File: config.mk
export PLATFORM = ihp-sg13g2
export DESIGN_NAME = mem_arbiter
export DESIGN_NICKNAME = d
export VERILOG_FILES = /design/src/rtl/mem_arbiter.sv
export SDC_FILE = /design/constraint.sdc
export NUM_CORES = 1
export LEC_CHECK = 0
export BUFFER_PORTS_ARGS = -buffer_cell sg13g2_buf_2
export CAP_MARGIN = 5
export CORE_UTILIZATION = 41
export CTS_CLUSTER_SIZE = 8
export DETAILED_ROUTE_END_ITERATION = 12
export HOLD_SLACK_MARGIN = 0.1
export MAX_ROUTING_LAYER = Metal4
export PLACE_DENSITY = 0.82
export SLEW_MARGIN = 20
export SYNTH_ARGS = -nofsm -noshare
export SYNTH_HDL_FRONTEND = slang
export SYNTH_SLANG_ARGS = --single-unit
File: constraint.sdc
create_clock -name clk -period 1.2 [get_ports clk]
set_input_delay 0 -clock clk [delete_from_list [all_inputs] [get_ports clk]]
set_output_delay 0 -clock clk [all_outputs]
set_load 0.05 [all_outputs]
File: src/rtl/mem_arbiter.sv
// mem_arbiter: shares one pipelined memory port between I/D fills
// and D-cache write-through stores; 8-word block fills.
module mem_arbiter #(
    parameter int ADDR_W = 16,
    parameter int DATA_W = 16
) (
    input  logic              clk,
    input  logic              rst_n,
    input  logic              i_req,
    input  logic [ADDR_W-1:0] i_addr,
    input  logic              d_req,
    input  logic [ADDR_W-1:0] d_addr,
    input  logic              wr_req,
    input  logic [ADDR_W-1:0] wr_addr,
    input  logic [DATA_W-1:0] wr_data,
    output logic              wr_ack,
    output logic              i_busy,
    output logic              d_busy,
    output logic              fill_we,
    output logic              fill_sel,
    output logic [2:0]        fill_word,
    output logic [DATA_W-1:0] fill_data,
    output logic              fill_done,
    output logic              mem_en,
    output logic              mem_wr,
    output logic [ADDR_W-1:0] mem_addr,
    output logic [DATA_W-1:0] mem_wdata,
    input  logic [DATA_W-1:0] mem_rdata,
    input  logic              mem_valid
);

    typedef enum logic {IDLE, FILL} state_t;

    localparam int BLK_W = ADDR_W - 4;

    state_t           state_q;
    logic [3:0]       iss_q;
    logic [2:0]       rcv_q;
    logic [BLK_W-1:0] blk_q;
    logic             sel_q;
    logic             last_q;

    logic             gnt_d;
    logic [BLK_W-1:0] blk_d;
    logic             in_fill;
    logic             issue;
    logic             recv;
    logic             last_word;
    logic             store;

    // Grant selection, issue/receive qualifiers (1 = D side)
    always_comb begin
        gnt_d = d_req;
        if (i_req && d_req) begin
            gnt_d = ~last_q;
        end
        blk_d = gnt_d ? d_addr[ADDR_W-1:4]
                      : i_addr[ADDR_W-1:4];
        in_fill   = (state_q == FILL);
        issue     = in_fill && !iss_q[3];
        recv      = in_fill && mem_valid;
        last_word = recv && (rcv_q == 3'd7);
        store     = !in_fill && wr_req;
    end

    // Control FSM: grant in IDLE, issue and collect 8 words in FILL
    always_ff @(posedge clk or negedge rst_n) begin
        if (!rst_n) begin
            state_q <= IDLE;
            iss_q   <= '0;
            rcv_q   <= '0;
            blk_q   <= '0;
            sel_q   <= 1'b0;
            last_q  <= 1'b0;
        end else begin
            unique case (state_q)
                IDLE: begin
                    if (!wr_req && (i_req || d_req)) begin
                        state_q <= FILL;
                        sel_q   <= gnt_d;
                        last_q  <= gnt_d;
                        blk_q   <= blk_d;
                        iss_q   <= '0;
                        rcv_q   <= '0;
                    end
                end
                FILL: begin
                    if (issue) begin
                        iss_q <= iss_q + 4'd1;
                    end
                    if (recv) begin
                        rcv_q <= rcv_q + 3'd1;
                    end
                    if (last_word) begin
                        state_q <= IDLE;
                        iss_q   <= '0;
                        rcv_q   <= '0;
                    end
                end
                default: state_q <= IDLE;
            endcase
        end
    end

    // Output decode; everything is forced low while reset is held
    always_comb begin
        mem_en    = 1'b0;
        mem_wr    = 1'b0;
        mem_addr  = '0;
        mem_wdata = '0;
        wr_ack    = 1'b0;
        fill_we   = 1'b0;
        fill_sel  = 1'b0;
        fill_word = '0;
        fill_data = '0;
        fill_done = 1'b0;
        i_busy    = 1'b0;
        d_busy    = 1'b0;
        if (rst_n) begin
            if (store) begin
                mem_en    = 1'b1;
                mem_wr    = 1'b1;
                mem_addr  = wr_addr;
                mem_wdata = wr_data;
                wr_ack    = 1'b1;
            end else if (issue) begin
                mem_en   = 1'b1;
                mem_addr = {blk_q, iss_q[2:0], 1'b0};
            end
            if (recv) begin
                fill_we   = 1'b1;
                fill_sel  = sel_q;
                fill_word = rcv_q;
                fill_data = mem_rdata;
                fill_done = last_word;
            end
            i_busy = i_req || (in_fill && !sel_q);
            d_busy = d_req || (in_fill && sel_q)
                  || (wr_req && !store);
        end
    end

endmodule

# After elaboration in Yosys (flattened, before gate mapping)
# Index checks and enable logic that the tools add are counted.
# Widths: inputs -> output; s select.
[word_totals]
wordCells = 69
output_inout_bits = 59
regBits = 21
in_bits = 86
[classes]
bitwise_logic = 2
eq_ne = 4
n_reduce_logical = 21
muxes = 35
addsub = 2
[ops]
columns = ["op", "count"]
rows = [
  ["$mux 16", 7],
  ["$mux 1", 16],
  ["$mux 3", 5],
  ["$mux 12", 1],
  ["$mux 4", 3],
  ["$logic_and 1x1->1", 9],
  ["$pmux 4 s2", 1],
  ["$ne 3x1->1 const B", 2],
  ["$pmux 3 s2", 1],
  ["$reduce_and 2->1", 3],
  ["$logic_not 1->1", 5],
  ["$add 4x1->4 const B", 1],
  ["$logic_or 1x1->1", 4],
  ["$add 3x1->3 const B", 1],
  ["$eq 3x3->1 const B", 1],
  ["$ne 2x2->1 const B", 1],
  ["$not 1->1", 2],
  ["$pmux 1 s2", 1],
]

# Logic depth before layout (Yosys ltp)
# Gate-level depths: netlist (run 1).
[depth]
word_depth = 6
depth_mapped = 7
mapped_depth_nobuf = 4

# Worst setup path after synthesis (run 1)
# Ideal clock, no wire load.
[synth_timing]
path_kind = "register to register"
startpoint = "reg last_q"
endpoint = "reg blk_q[0]"
setup_ns = 0.122
synth_period_minus_slack_ns = 1.006
t_required_ns = 1.078
n_path_buf = 1
setup_slack_ns = 0.194
stages_incl_launch_ff = 6
t_arrival_ns = 0.884
cell_sequence = "dfrbpq_1 -> inv_2 -> o21ai_1 -> buf_8 -> mux2_1 -> mux2_1"
[synth_between]
elab_chain_cells = 3
[synth_lines]
columns = ["item", "line", "source"]
rows = [
  ["start, declared", "41", "logic last_q;"],
  ["start signal, assigned", "81", "last_q <= gnt_d;"],
  ["$not 1->1", "55", "gnt_d = ~last_q;"],
  ["$mux 1", "54", "if (i_req && d_req) begin"],
  ["$mux 12", "57", "blk_d = gnt_d ? d_addr[ADDR_W-1:4]"],
  ["end signal, assigned", "82", "blk_q <= blk_d;"],
  ["end, declared", "39", "logic [BLK_W-1:0] blk_q;"],
]
# No other way between the ends.
# A chain may end at the register's enable or synchronous reset.

# Worst setup path in the final report (run 1)
[layout_timing]
startpoint = "in rst_n"
endpoint = "out mem_addr[10]"
[layout_between]
elab_chain_cells = 1
[layout_lines]
columns = ["item", "line", "source"]
rows = [
  ["start, declared", "8", "input logic rst_n,"],
  ["$mux 16", "119", "if (rst_n) begin"],
  ["end, declared", "26", "output logic [ADDR_W-1:0] mem_addr,"],
]
# No other way between the ends.

==> flow_summary.html, run 1 <==
<table>
<tr><th>Metric</th><th>Value</th></tr>
<tr><th colspan="2">Run status</th></tr>
<tr><td>Result of the run</td><td>finished clean</td></tr>
<tr><th colspan="2">Floorplanning</th></tr>
<tr><td>Initial core utilization</td><td>42.0%</td></tr>
<tr><td>Floorplan core area</td><td>0.00640 mm2</td></tr>
<tr><td>Die area</td><td>0.0134 mm2</td></tr>
<tr><td>Well Taps</td><td>0</td></tr>
<tr><td>Overall die height</td><td>116 um</td></tr>
<tr><td>Overall die width</td><td>116 um</td></tr>
<tr><td>I/O pin total</td><td>145</td></tr>
<tr><td>Row cnt</td><td>21</td></tr>
<tr><th colspan="2">Worst hold path</th></tr>
<tr><td>Start point of the worst hold path</td><td>i_addr[15]</td></tr>
<tr><td>Class of the tightest hold or removal check</td><td>in2reg</td></tr>
<tr><td>Hold-critical path depth</td><td>3</td></tr>
<tr><td>End of the worst hold path</td><td>blk_q[11]</td></tr>
<tr><th colspan="2">STA</th></tr>
<tr><td>F_max</td><td>874 MHz</td></tr>
<tr><td>Slew at the pin with the worst max-slew slack</td><td>324 ps</td></tr>
<tr><td>Max Slew Vio Count</td><td>0</td></tr>
<tr><td>Clock period minus final worst setup slack</td><td>1140 ps</td></tr>
<tr><td>Post-route setup TNS</td><td>0 ps</td></tr>
<tr><td>Tcrit/Tclk final</td><td>95.3%</td></tr>
<tr><td>Worst rel slew slack</td><td>87.1%</td></tr>
<tr><td>Worst setup skew after layout</td><td>4.00 ps</td></tr>
<tr><td>Final setup viols</td><td>0</td></tr>
<tr><td>Setup repair after global routing missed its margin</td><td>true</td></tr>
<tr><td>Final hold violations</td><td>0</td></tr>
<tr><td>Max-fanout violation count</td><td>0</td></tr>
<tr><td>Least setup slack across all paths after layout</td><td>56.0 ps</td></tr>
<tr><th colspan="2">Setup path</th></tr>
<tr><td>Critical Path RT</td><td>1200 ps</td></tr>
<tr><td>Number of cells traversed by the worst register-to-register path</td><td>5</td></tr>
<tr><td>Critical register-to-register path endpoint</td><td>blk_q[1]</td></tr>
<tr><td>Buffer and inverter count on the worst path</td><td>5</td></tr>
<tr><td>Max stage delay on crit path</td><td>360 ps</td></tr>
<tr><td>Critical Path Start Type</td><td>input pin</td></tr>
<tr><td>CP max FO</td><td>8</td></tr>
<tr><td>Kind of critical path</td><td>in2out</td></tr>
<tr><td>Cell mode on critical path</td><td>sg13g2_buf_2</td></tr>
<tr><td>Startpoint of the lowest-slack register-to-register path</td><td>last_q</td></tr>
<tr><td>Slowest-stage cell, CP</td><td>sg13g2_dlygate4sd3_1</td></tr>
<tr><td>Arrival time at the worst endpoint</td><td>1140 ps</td></tr>
<tr><td>Sort of element at the end of the critical path</td><td>primary output</td></tr>
<tr><td>Worst reg2reg setup slack</td><td>150 ps</td></tr>
<tr><td>Top cell family by delay on the critical path</td><td>buffers and inverters</td></tr>
<tr><td>Worst Setup SP</td><td>rst_n</td></tr>
<tr><td>Critical-path cell list</td><td>dlygate4sd3_1 -&gt; buf_2 -&gt; and3_2 -&gt; buf_2 -&gt; a22oi_1 -&gt; inv_1 -&gt; buf_4</td></tr>
<tr><th colspan="2">Synthesis</th></tr>
<tr><td>Syn Inst Count</td><td>177</td></tr>
<tr><td>Ys Warns</td><td>1</td></tr>
<tr><td>Seq cells post-synth</td><td>21</td></tr>
<tr><td>Library cell with the largest summed area after synthesis</td><td>sg13g2_dfrbpq_1</td></tr>
<tr><td>Count of distinct cell types in the synthesized netlist</td><td>25</td></tr>
<tr><td>Portion of the post-synthesis area used by sequential elements</td><td>38.3%</td></tr>
<tr><td>Cells taking the most area after synthesis</td><td>sg13g2_dfrbpq_1 38%, sg13g2_mux2_1 16%, sg13g2_and2_1 14%</td></tr>
<tr><td>Synthesized Nets</td><td>263</td></tr>
<tr><td>Cell area after technology mapping</td><td>0.00269 mm2</td></tr>
<tr><td>Post-Syn Area per Cell</td><td>15.2 um2</td></tr>
<tr><td>Portion of synthesized cell area occupied by the leading cell type</td><td>38.3%</td></tr>
<tr><th colspan="2">GRT</th></tr>
<tr><td>Wire length of the first global-routing pass</td><td>13,100 um</td></tr>
<tr><td>Largest net degree at the start of global routing</td><td>9</td></tr>
<tr><td>Via count of the first global-routing pass</td><td>1,779</td></tr>
<tr><td>Global route overflow</td><td>0</td></tr>
<tr><td>Antenna violations before repair</td><td>0</td></tr>
<tr><td>Gr usage total</td><td>12.4%</td></tr>
<tr><th colspan="2">Clock network</th></tr>
<tr><td>Clk root buf</td><td>sg13g2_buf_4</td></tr>
<tr><td>Number of buffers added by the clock tree synthesis step</td><td>5</td></tr>
<tr><td>Maximum root-to-sink buffer count</td><td>2</td></tr>
<tr><td>H-tree levels</td><td>2</td></tr>
<tr><td>Sink count of the clock tree</td><td>21</td></tr>
<tr><td>Worst-Skew Late Latency</td><td>190 ps</td></tr>
<tr><td>Clock transition at path regs</td><td>40 ps</td></tr>
<tr><td>Clock tree from TritonCTS</td><td>done</td></tr>
<tr><th colspan="2">Finish</th></tr>
<tr><td>Number of diodes</td><td>0</td></tr>
<tr><td>Count of non-filler cells in the finished layout</td><td>350</td></tr>
<tr><td>Ratio of cells with drive above 1 in the final layout</td><td>45.4%</td></tr>
<tr><td>Synth-to-layout area growth</td><td>64.6%</td></tr>
<tr><td>Post-route standard cell area excluding fillers</td><td>0.00442 mm2</td></tr>
<tr><td>Filler instances</td><td>289</td></tr>
<tr><td>Nets</td><td>435</td></tr>
<tr><th colspan="2">Power</th></tr>
<tr><td>IR Drop Worst-Case VDD</td><td>8.63 mV</td></tr>
<tr><td>Leakage component of the power</td><td>168 nW</td></tr>
<tr><td>Pwr/cell area</td><td>756 mW/mm2</td></tr>
<tr><th colspan="2">Placed design</th></tr>
<tr><td>Routability Congestion</td><td>0.725</td></tr>
<tr><td>Input/output buffers</td><td>136</td></tr>
<tr><td>Cell area reported after detailed placement</td><td>0.00395 mm2</td></tr>
<tr><td>Pre-CTS worst setup slack</td><td>160 ps</td></tr>
<tr><td>Total placed cells including tap cells</td><td>320</td></tr>
<tr><td>Half-perimeter wire length after placement</td><td>6630 um</td></tr>
<tr><th colspan="2">Drt</th></tr>
<tr><td>Detailed Route Iter0 Violations</td><td>126</td></tr>
<tr><td>Number of search-and-repair iterations in the first detailed-routing pass</td><td>4</td></tr>
<tr><td>Routed wire length on Metal3</td><td>3180 um</td></tr>
<tr><td>Post-detailed-route DRC marker count</td><td>0</td></tr>
<tr><td>Routed wire length on Metal4</td><td>442 um</td></tr>
<tr><td>Total routed wirelength</td><td>8890 um</td></tr>
<tr><td>Highest metal layer with signal wires</td><td>Metal4</td></tr>
<tr><td>Post-detailed-route count of antenna-violating nets</td><td>0</td></tr>
<tr><td>Vias after detailed routing</td><td>1,805</td></tr>
<tr><td>Average detailed-routed wire length per instance</td><td>25.4 um</td></tr>
<tr><td>Number of vias per cell after detailed routing</td><td>5.16</td></tr>
<tr><td>Total routed wire length on the Metal2 layer</td><td>5270 um</td></tr>
<tr><th colspan="2">Job</th></tr>
<tr><td>Number of maximum-capacitance violations</td><td>0</td></tr>
</table>
[report_power, final]
| group | internal (W) | switching [W] | total, W |
|---|---|---|---|
| Sequential | 0.00141 | 0.000209 | 0.00162 |
| Clock | 0.000161 | 0.000158 | 0.000319 |
| Combinational | 0.000632 | 0.000775 | 0.00141 |
[synthesized netlist by cell type]
cell type / instances
sg13g2_inv_1: 17
sg13g2_nor3_1: 2
sg13g2_nor2b_2: 1
sg13g2_nand3b_1: 1
sg13g2_buf_8: 1
sg13g2_nor2_1: 2
sg13g2_and2_1: 40
sg13g2_nor3_2: 1
sg13g2_buf_4: 2
sg13g2_or2_1: 2
sg13g2_buf_1: 4
sg13g2_a22oi_1: 16
sg13g2_inv_2: 3
sg13g2_dfrbpq_1: 21
sg13g2_xnor2_1: 2
sg13g2_o21ai_1: 10
sg13g2_a21oi_1: 3
sg13g2_and3_1: 3
sg13g2_mux2_1: 24
sg13g2_and4_1: 1
sg13g2_xor2_1: 3
sg13g2_nand2_1: 5
sg13g2_nand3_1: 4
sg13g2_buf_2: 6
sg13g2_nand2b_1: 3
[layout make-up]
type / count / area (um2) / share of cell area, %
flip-flops and latches: 21 / 1030 / 23.3
clock buffers: 5 / 72.6 / 1.64
repair buffers: 178 / 1780 / 40.2
clock inverters: 3 / 16.3 / 0.369
inverters: 20 / 118 / 2.67
multi-input cells: 123 / 1410 / 31.9
[state kept, by name, summed over array words and instances, names as in the netlist]
| name | count |
|---|---|
| blk_q | 12 |
| in_fill | 1 |
| iss_q | 4 |
| last_q | 1 |
| rcv_q | 3 |
[how the worst max path moves through the flow]
stage / cells after the start / slack [ps] / endpoint
6_report: 7 / 60 / mem_addr[10]
5_1_grt: 6 / -10 / mem_addr[10]
4_1_cts: 7 / 10 / fill_data[4]
3_5_place_dp: 6 / 160 / mem_addr[6]
3_3_place_gp: 6 / 170 / mem_addr[7]
2_1_floorplan: 5 / 190 / blk_q[0]
[kinds of logic after synthesis]
| kind of cell | synth area share [%] |
|---|---|
| and+or+nand+nor | 22.6 |
| buffers and inverters | 9.32 |
| AOI/OAI and AO/OA | 10.9 |
| muxes | 16.2 |
| DFF | 38.3 |
| xor gates and xnor gates | 2.70 |
[layout by cell type, fill, tap and decap left out]
master / n
sg13g2_inv_1: 20
sg13g2_a21oi_1: 3
sg13g2_nor3_1: 2
sg13g2_nand3_1: 4
sg13g2_xnor2_1: 2
sg13g2_dfrbpq_2: 1
sg13g2_and2_2: 1
sg13g2_inv_2: 2
sg13g2_mux2_1: 24
sg13g2_buf_8: 1
sg13g2_and4_1: 1
sg13g2_and3_1: 1
sg13g2_nand2_1: 5
sg13g2_nor3_2: 1
sg13g2_buf_4: 8
sg13g2_buf_1: 12
sg13g2_or2_1: 2
sg13g2_a22oi_1: 16
sg13g2_o21ai_1: 10
sg13g2_nand2b_1: 3
sg13g2_dlygate4sd3_1: 21
sg13g2_and3_2: 2
sg13g2_xor2_1: 3
sg13g2_nor2b_2: 1
sg13g2_and2_1: 39
sg13g2_nand3b_1: 1
sg13g2_dfrbpq_1: 20
sg13g2_buf_2: 141
sg13g2_inv_4: 1
sg13g2_nor2_1: 2
[metal layers]
metal,vias up,GRT usage [%]
Metal5,-,-
Metal4,0,0.738
Metal3,52,10.8
Metal2,802,26.3
Metal1,951,-
[through the flow]
step	utilization [%]	hold slack (ps)	power, W
2_1_floorplan	-	97.0	0.00254
6_report	69.1	103	0.00335
3_3_place_gp	61.7	229	0.00290
3_5_place_dp	61.7	229	0.00292
5_1_grt	69.1	103	0.00352
4_1_cts	68.5	101	0.00328
[worst reg2reg max path: stages (launching register included)]
cell	delay (ps)
sg13g2_dfrbpq_1	260
sg13g2_inv_2	50
sg13g2_o21ai_1	110
sg13g2_buf_2	190
sg13g2_mux2_1	210
sg13g2_mux2_1	120
[timing repair]
action                     4_1_cts  5_1_grt
gates resized for setup          2       13
pin swaps                        0        1
setup endpoints to repair       34       41
setup buffers                    0        1
hold endpoints to repair        15        0
hold buffers                    21        0
Note: power is estimated with default switching activity, not from simulation.
==> run 2: changes to the inputs <==
==> constraint.sdc (replaced) <==
create_clock -name clk -period 1.2 [get_ports clk]
set_input_delay 0.24 -clock clk [delete_from_list [all_inputs] [get_ports clk]]
set_output_delay 0.24 -clock clk [all_outputs]
set_load 0.05 [all_outputs]
==> run 2 against run 1 <==
The run now ends with negative setup slack unresolved. Fmax fell by 13%. Critical path depth did not move. First-iteration DRC count rose by 46%. Non-clock buffer count fell by 6. Clock power rose by 4%.
==> flow_summary.html, run 2 (synthesis results as in run 1) <==
<table>
<tr><th>Metric</th><th>Value</th></tr>
<tr><th colspan="2">Setup path</th></tr>
<tr><td>Critical Path RT</td><td>960 ps (was 1200 ps)</td></tr>
<tr><td>Sort of element at the end of the critical path</td><td>primary output (unchanged)</td></tr>
<tr><td>Critical Path Start Type</td><td>register (was input pin)</td></tr>
<tr><td>Cell mode on critical path</td><td>sg13g2_buf_8 (was sg13g2_buf_2)</td></tr>
<tr><td>Startpoint of the lowest-slack register-to-register path</td><td>in_fill (was last_q)</td></tr>
<tr><td>Max stage delay on crit path</td><td>220 ps (was 360 ps)</td></tr>
<tr><td>Kind of critical path</td><td>reg2out (was in2out)</td></tr>
<tr><td>Arrival time at the worst endpoint</td><td>1080 ps (was 1140 ps)</td></tr>
<tr><td>Buffer and inverter count on the worst path</td><td>5 (unchanged)</td></tr>
<tr><td>Top cell family by delay on the critical path</td><td>buffers and inverters (unchanged)</td></tr>
<tr><td>Critical-path cell list</td><td>inv_2 -&gt; and3_2 -&gt; buf_8 -&gt; buf_8 -&gt; a22oi_1 -&gt; inv_1 -&gt; buf_8 (was dlygate4sd3_1 -&gt; buf_2 -&gt; and3_2 -&gt; buf_2 -&gt; a22oi_1 -&gt; inv_1 -&gt; buf_4)</td></tr>
<tr><td>Worst Setup SP</td><td>in_fill (was rst_n)</td></tr>
<tr><td>CP max FO</td><td>7 (was 8)</td></tr>
<tr><td>Slowest-stage cell, CP</td><td>sg13g2_dfrbpq_2 (was sg13g2_dlygate4sd3_1)</td></tr>
<tr><th colspan="2">STA</th></tr>
<tr><td>Worst setup skew after layout</td><td>5.10 ps (was 4.00 ps)</td></tr>
<tr><td>F_max</td><td>760 MHz (was 874 MHz)</td></tr>
<tr><td>Final hold violations</td><td>0 (unchanged)</td></tr>
<tr><td>Final setup viols</td><td>34 (was 0)</td></tr>
<tr><td>Slew at the pin with the worst max-slew slack</td><td>312 ps (was 324 ps)</td></tr>
<tr><td>Setup repair after global routing missed its margin</td><td>true (unchanged)</td></tr>
<tr><td>Worst rel slew slack</td><td>87.6% (was 87.1%)</td></tr>
<tr><td>Max Slew Vio Count</td><td>0 (unchanged)</td></tr>
<tr><td>Final hold slack</td><td>323 ps (was 103 ps)</td></tr>
<tr><td>Max-fanout violation count</td><td>0 (unchanged)</td></tr>
<tr><td>Least setup slack across all paths after layout</td><td>-116 ps (was 56.0 ps)</td></tr>
<tr><td>Tcrit/Tclk final</td><td>110% (was 95.3%)</td></tr>
<tr><td>Clock period minus final worst setup slack</td><td>1320 ps (was 1140 ps)</td></tr>
<tr><th colspan="2">Finish</th></tr>
<tr><td>Most frequent standard cell in the layout excluding fill and tap cells</td><td>sg13g2_buf_2 (unchanged)</td></tr>
<tr><td>Registers with the most flip-flops</td><td>blk_q x12, iss_q x4, rcv_q x3 (unchanged)</td></tr>
<tr><td>Commonest non-fill, non-tap cells in the layout</td><td>84 x sg13g2_buf_2, 63 x sg13g2_buf_8, 26 x sg13g2_and2_1 (was 141 x sg13g2_buf_2, 39 x sg13g2_and2_1, 24 x sg13g2_mux2_1)</td></tr>
<tr><td>Synth-to-layout area growth</td><td>93.5% (was 64.6%)</td></tr>
<tr><td>Largest Register</td><td>blk_q (unchanged)</td></tr>
<tr><td>Filler instances</td><td>215 (was 289)</td></tr>
<tr><td>Utilization of the core after routing</td><td>81.2% (was 69.1%)</td></tr>
<tr><td>Ratio of cells with drive above 1 in the final layout</td><td>52.6% (was 45.4%)</td></tr>
<tr><td>Total area of sequential cells</td><td>0.00103 mm2 (unchanged)</td></tr>
<tr><td>Area occupied by multi-input gates</td><td>0.00143 mm2 (was 0.00141 mm2)</td></tr>
<tr><td>Number of flip-flops in the largest register</td><td>12 (unchanged)</td></tr>
<tr><td>Nets</td><td>429 (was 435)</td></tr>
<tr><td>Number of diodes</td><td>0 (unchanged)</td></tr>
<tr><th colspan="2">GRT</th></tr>
<tr><td>Gr usage total</td><td>12.6% (was 12.4%)</td></tr>
<tr><td>Global route overflow</td><td>0 (unchanged)</td></tr>
<tr><td>Wire length of the first global-routing pass</td><td>13,400 um (was 13,100 um)</td></tr>
<tr><td>Global routing's busiest layer</td><td>Metal2 (unchanged)</td></tr>
<tr><td>Antenna violations before repair</td><td>0 (unchanged)</td></tr>
<tr><td>Metal3 Usage GRT</td><td>11.3% (was 10.8%)</td></tr>
<tr><td>Via count of the first global-routing pass</td><td>1,803 (was 1,779)</td></tr>
<tr><td>Largest net degree at the start of global routing</td><td>9 (unchanged)</td></tr>
<tr><td>Metal4 Resource Use GR</td><td>0.632% (was 0.738%)</td></tr>
<tr><td>Global-route Metal2 utilization</td><td>26.4% (was 26.3%)</td></tr>
<tr><th colspan="2">Power</th></tr>
<tr><td>IR Drop Worst-Case VDD</td><td>7.32 mV (was 8.63 mV)</td></tr>
<tr><td>Relative contribution of combinational cells to total power</td><td>49.4% (was 42.1%)</td></tr>
<tr><td>Share of total power in sequential cells</td><td>42.0% (was 48.4%)</td></tr>
<tr><td>Sw frac</td><td>33.8% (was 34.1%)</td></tr>
<tr><td>Total Power</td><td>0.00388 W (was 0.00335 W)</td></tr>
<tr><td>Cell Int Power</td><td>0.00257 W (was 0.00220 W)</td></tr>
<tr><td>Leakage component of the power</td><td>155 nW (was 168 nW)</td></tr>
<tr><td>Pwr/cell area</td><td>746 mW/mm2 (was 756 mW/mm2)</td></tr>
<tr><td>Clock Power Share</td><td>8.5% (was 9.5%)</td></tr>
<tr><td>Power spent charging and discharging nets</td><td>0.00131 W (was 0.00114 W)</td></tr>
<tr><th colspan="2">Clock network</th></tr>
<tr><td>Number of buffers added by the clock tree synthesis step</td><td>5 (unchanged)</td></tr>
<tr><td>Maximum root-to-sink buffer count</td><td>2 (unchanged)</td></tr>
<tr><td>Clock transition at path regs</td><td>50 ps (was 40 ps)</td></tr>
<tr><td>Sink count of the clock tree</td><td>21 (unchanged)</td></tr>
<tr><td>H-tree levels</td><td>2 (unchanged)</td></tr>
<tr><td>Worst-Skew Late Latency</td><td>190 ps (about the same)</td></tr>
<tr><td>Clk root buf</td><td>sg13g2_buf_4 (unchanged)</td></tr>
<tr><td>CTS Hold Bufs</td><td>0 (was 21)</td></tr>
<tr><td>Clock tree from TritonCTS</td><td>done (unchanged)</td></tr>
<tr><th colspan="2">Drt</th></tr>
<tr><td>Total routed wirelength</td><td>10,800 um (was 8890 um)</td></tr>
<tr><td>Routed wire length on Metal3</td><td>3630 um (was 3180 um)</td></tr>
<tr><td>Total routed wire length on the Metal2 layer</td><td>6430 um (was 5270 um)</td></tr>
<tr><td>Number of vias per cell after detailed routing</td><td>5.67 (was 5.16)</td></tr>
<tr><td>Post-detailed-route count of antenna-violating nets</td><td>0 (unchanged)</td></tr>
<tr><td>Vias after detailed routing</td><td>1,951 (was 1,805)</td></tr>
<tr><td>Number of search-and-repair iterations in the first detailed-routing pass</td><td>4 (unchanged)</td></tr>
<tr><td>Average detailed-routed wire length per instance</td><td>31.4 um (was 25.4 um)</td></tr>
<tr><td>Routed wire length on Metal4</td><td>759 um (was 442 um)</td></tr>
<tr><td>Post-detailed-route DRC marker count</td><td>0 (unchanged)</td></tr>
<tr><td>Detailed Route Iter0 Violations</td><td>184 (was 126)</td></tr>
<tr><th colspan="2">Worst hold path</th></tr>
<tr><td>Class of the tightest hold or removal check</td><td>reg2reg (was in2reg)</td></tr>
<tr><td>Start point of the worst hold path</td><td>blk_q[4] (was i_addr[15])</td></tr>
<tr><th colspan="2">Run status</th></tr>
<tr><td>Violated checks</td><td>negative setup slack</td></tr>
<tr><td>Result of the run</td><td>complete, but fails checks (was finished clean)</td></tr>
<tr><th colspan="2">Floorplanning</th></tr>
<tr><td>Initial core utilization</td><td>42.0% (unchanged)</td></tr>
<tr><td>Die area</td><td>0.0134 mm2 (unchanged)</td></tr>
<tr><td>Floorplan core area</td><td>0.00640 mm2 (unchanged)</td></tr>
<tr><td>Overall die width</td><td>116 um (unchanged)</td></tr>
<tr><td>Overall die height</td><td>116 um (unchanged)</td></tr>
<tr><td>I/O pin total</td><td>145 (unchanged)</td></tr>
<tr><td>Row cnt</td><td>21 (unchanged)</td></tr>
<tr><td>Well Taps</td><td>0 (unchanged)</td></tr>
<tr><th colspan="2">Job</th></tr>
<tr><td>Number of maximum-capacitance violations</td><td>0 (unchanged)</td></tr>
<tr><th colspan="2">Placed design</th></tr>
<tr><td>Routability Congestion</td><td>0.743 (was 0.725)</td></tr>
<tr><td>Pre-CTS worst setup slack</td><td>-10.2 ps (was 160 ps)</td></tr>
<tr><td>Input/output buffers</td><td>136 (unchanged)</td></tr>
<tr><td>Half-perimeter wire length after placement</td><td>6800 um (was 6630 um)</td></tr>
</table>
## run 2: cell count changes in the layout (fill, tap and decap cells not counted), moves of 3 or more
| cell | before | now |
|---|---|---|
| sg13g2_and2_1 | 39 | 26 |
| sg13g2_inv_2 | 2 | 5 |
| sg13g2_buf_2 | 141 | 84 |
| sg13g2_and2_2 | 1 | 14 |
| sg13g2_dlygate4sd3_1 | 21 | 0 |
| sg13g2_buf_1 | 12 | 20 |
| sg13g2_buf_8 | 1 | 63 |
## run 2: what timing repair did
item	4_1_cts	5_1_grt
resized for setup	74	65
setup endpoints to repair	53	54
hold endpoints to repair	0	0
pin swaps	25	23
setup buffers	7	6
## run 2: final timing paths
kind / end / slack [ps] / depth (start not counted)
setup / recovery: mem_addr[5] / -120 / 7
hold reg to reg: blk_q[4] / 320 / 1
min in group asynchronous: iss_q[3] / 450 / 2
setup reg to reg: iss_q[2] / 110 / 8
hold / removal: blk_q[4] / 320 / 1
max in group asynchronous: iss_q[0] / 570 / 3
## run 2: area by class of cell
class | count | share of cell area, %
timing repair buffer | 172 | 48.6
multi-input combinational | 123 | 27.6
sequential | 21 | 19.8
inverter | 20 | 2.27
clock buffer | 5 | 1.40
clock inverter | 3 | 0.314
## run 2: through the flow
step	cell area (um2)	cells	TNS, ps
after detailed placement	4060	326	-10.2
after global routing	5200	344	-4180
after CTS	4710	341	-280
final	5200	344	-1710
after floorplan	2710	177	0
after global placement	4060	326	0
## run 2: power groups by stage
stage                     Clock (W)  Sequential [W]  Combinational [W]
after CTS                  0.000326         0.00160            0.00166
final                      0.000331         0.00163            0.00192
after global placement            0         0.00160            0.00135
after detailed placement          0         0.00161            0.00138
after floorplan                   0         0.00154            0.00101
after global routing       0.000364         0.00166            0.00201
## run 2: metal layers
| layer | vias to the layer above | part of all wire, % |
|---|---|---|
| Metal5 | - | 0 |
| Metal4 | 0 | 7.0 |
| Metal3 | 102 | 34 |
| Metal2 | 908 | 59 |
| Metal1 | 941 | - |
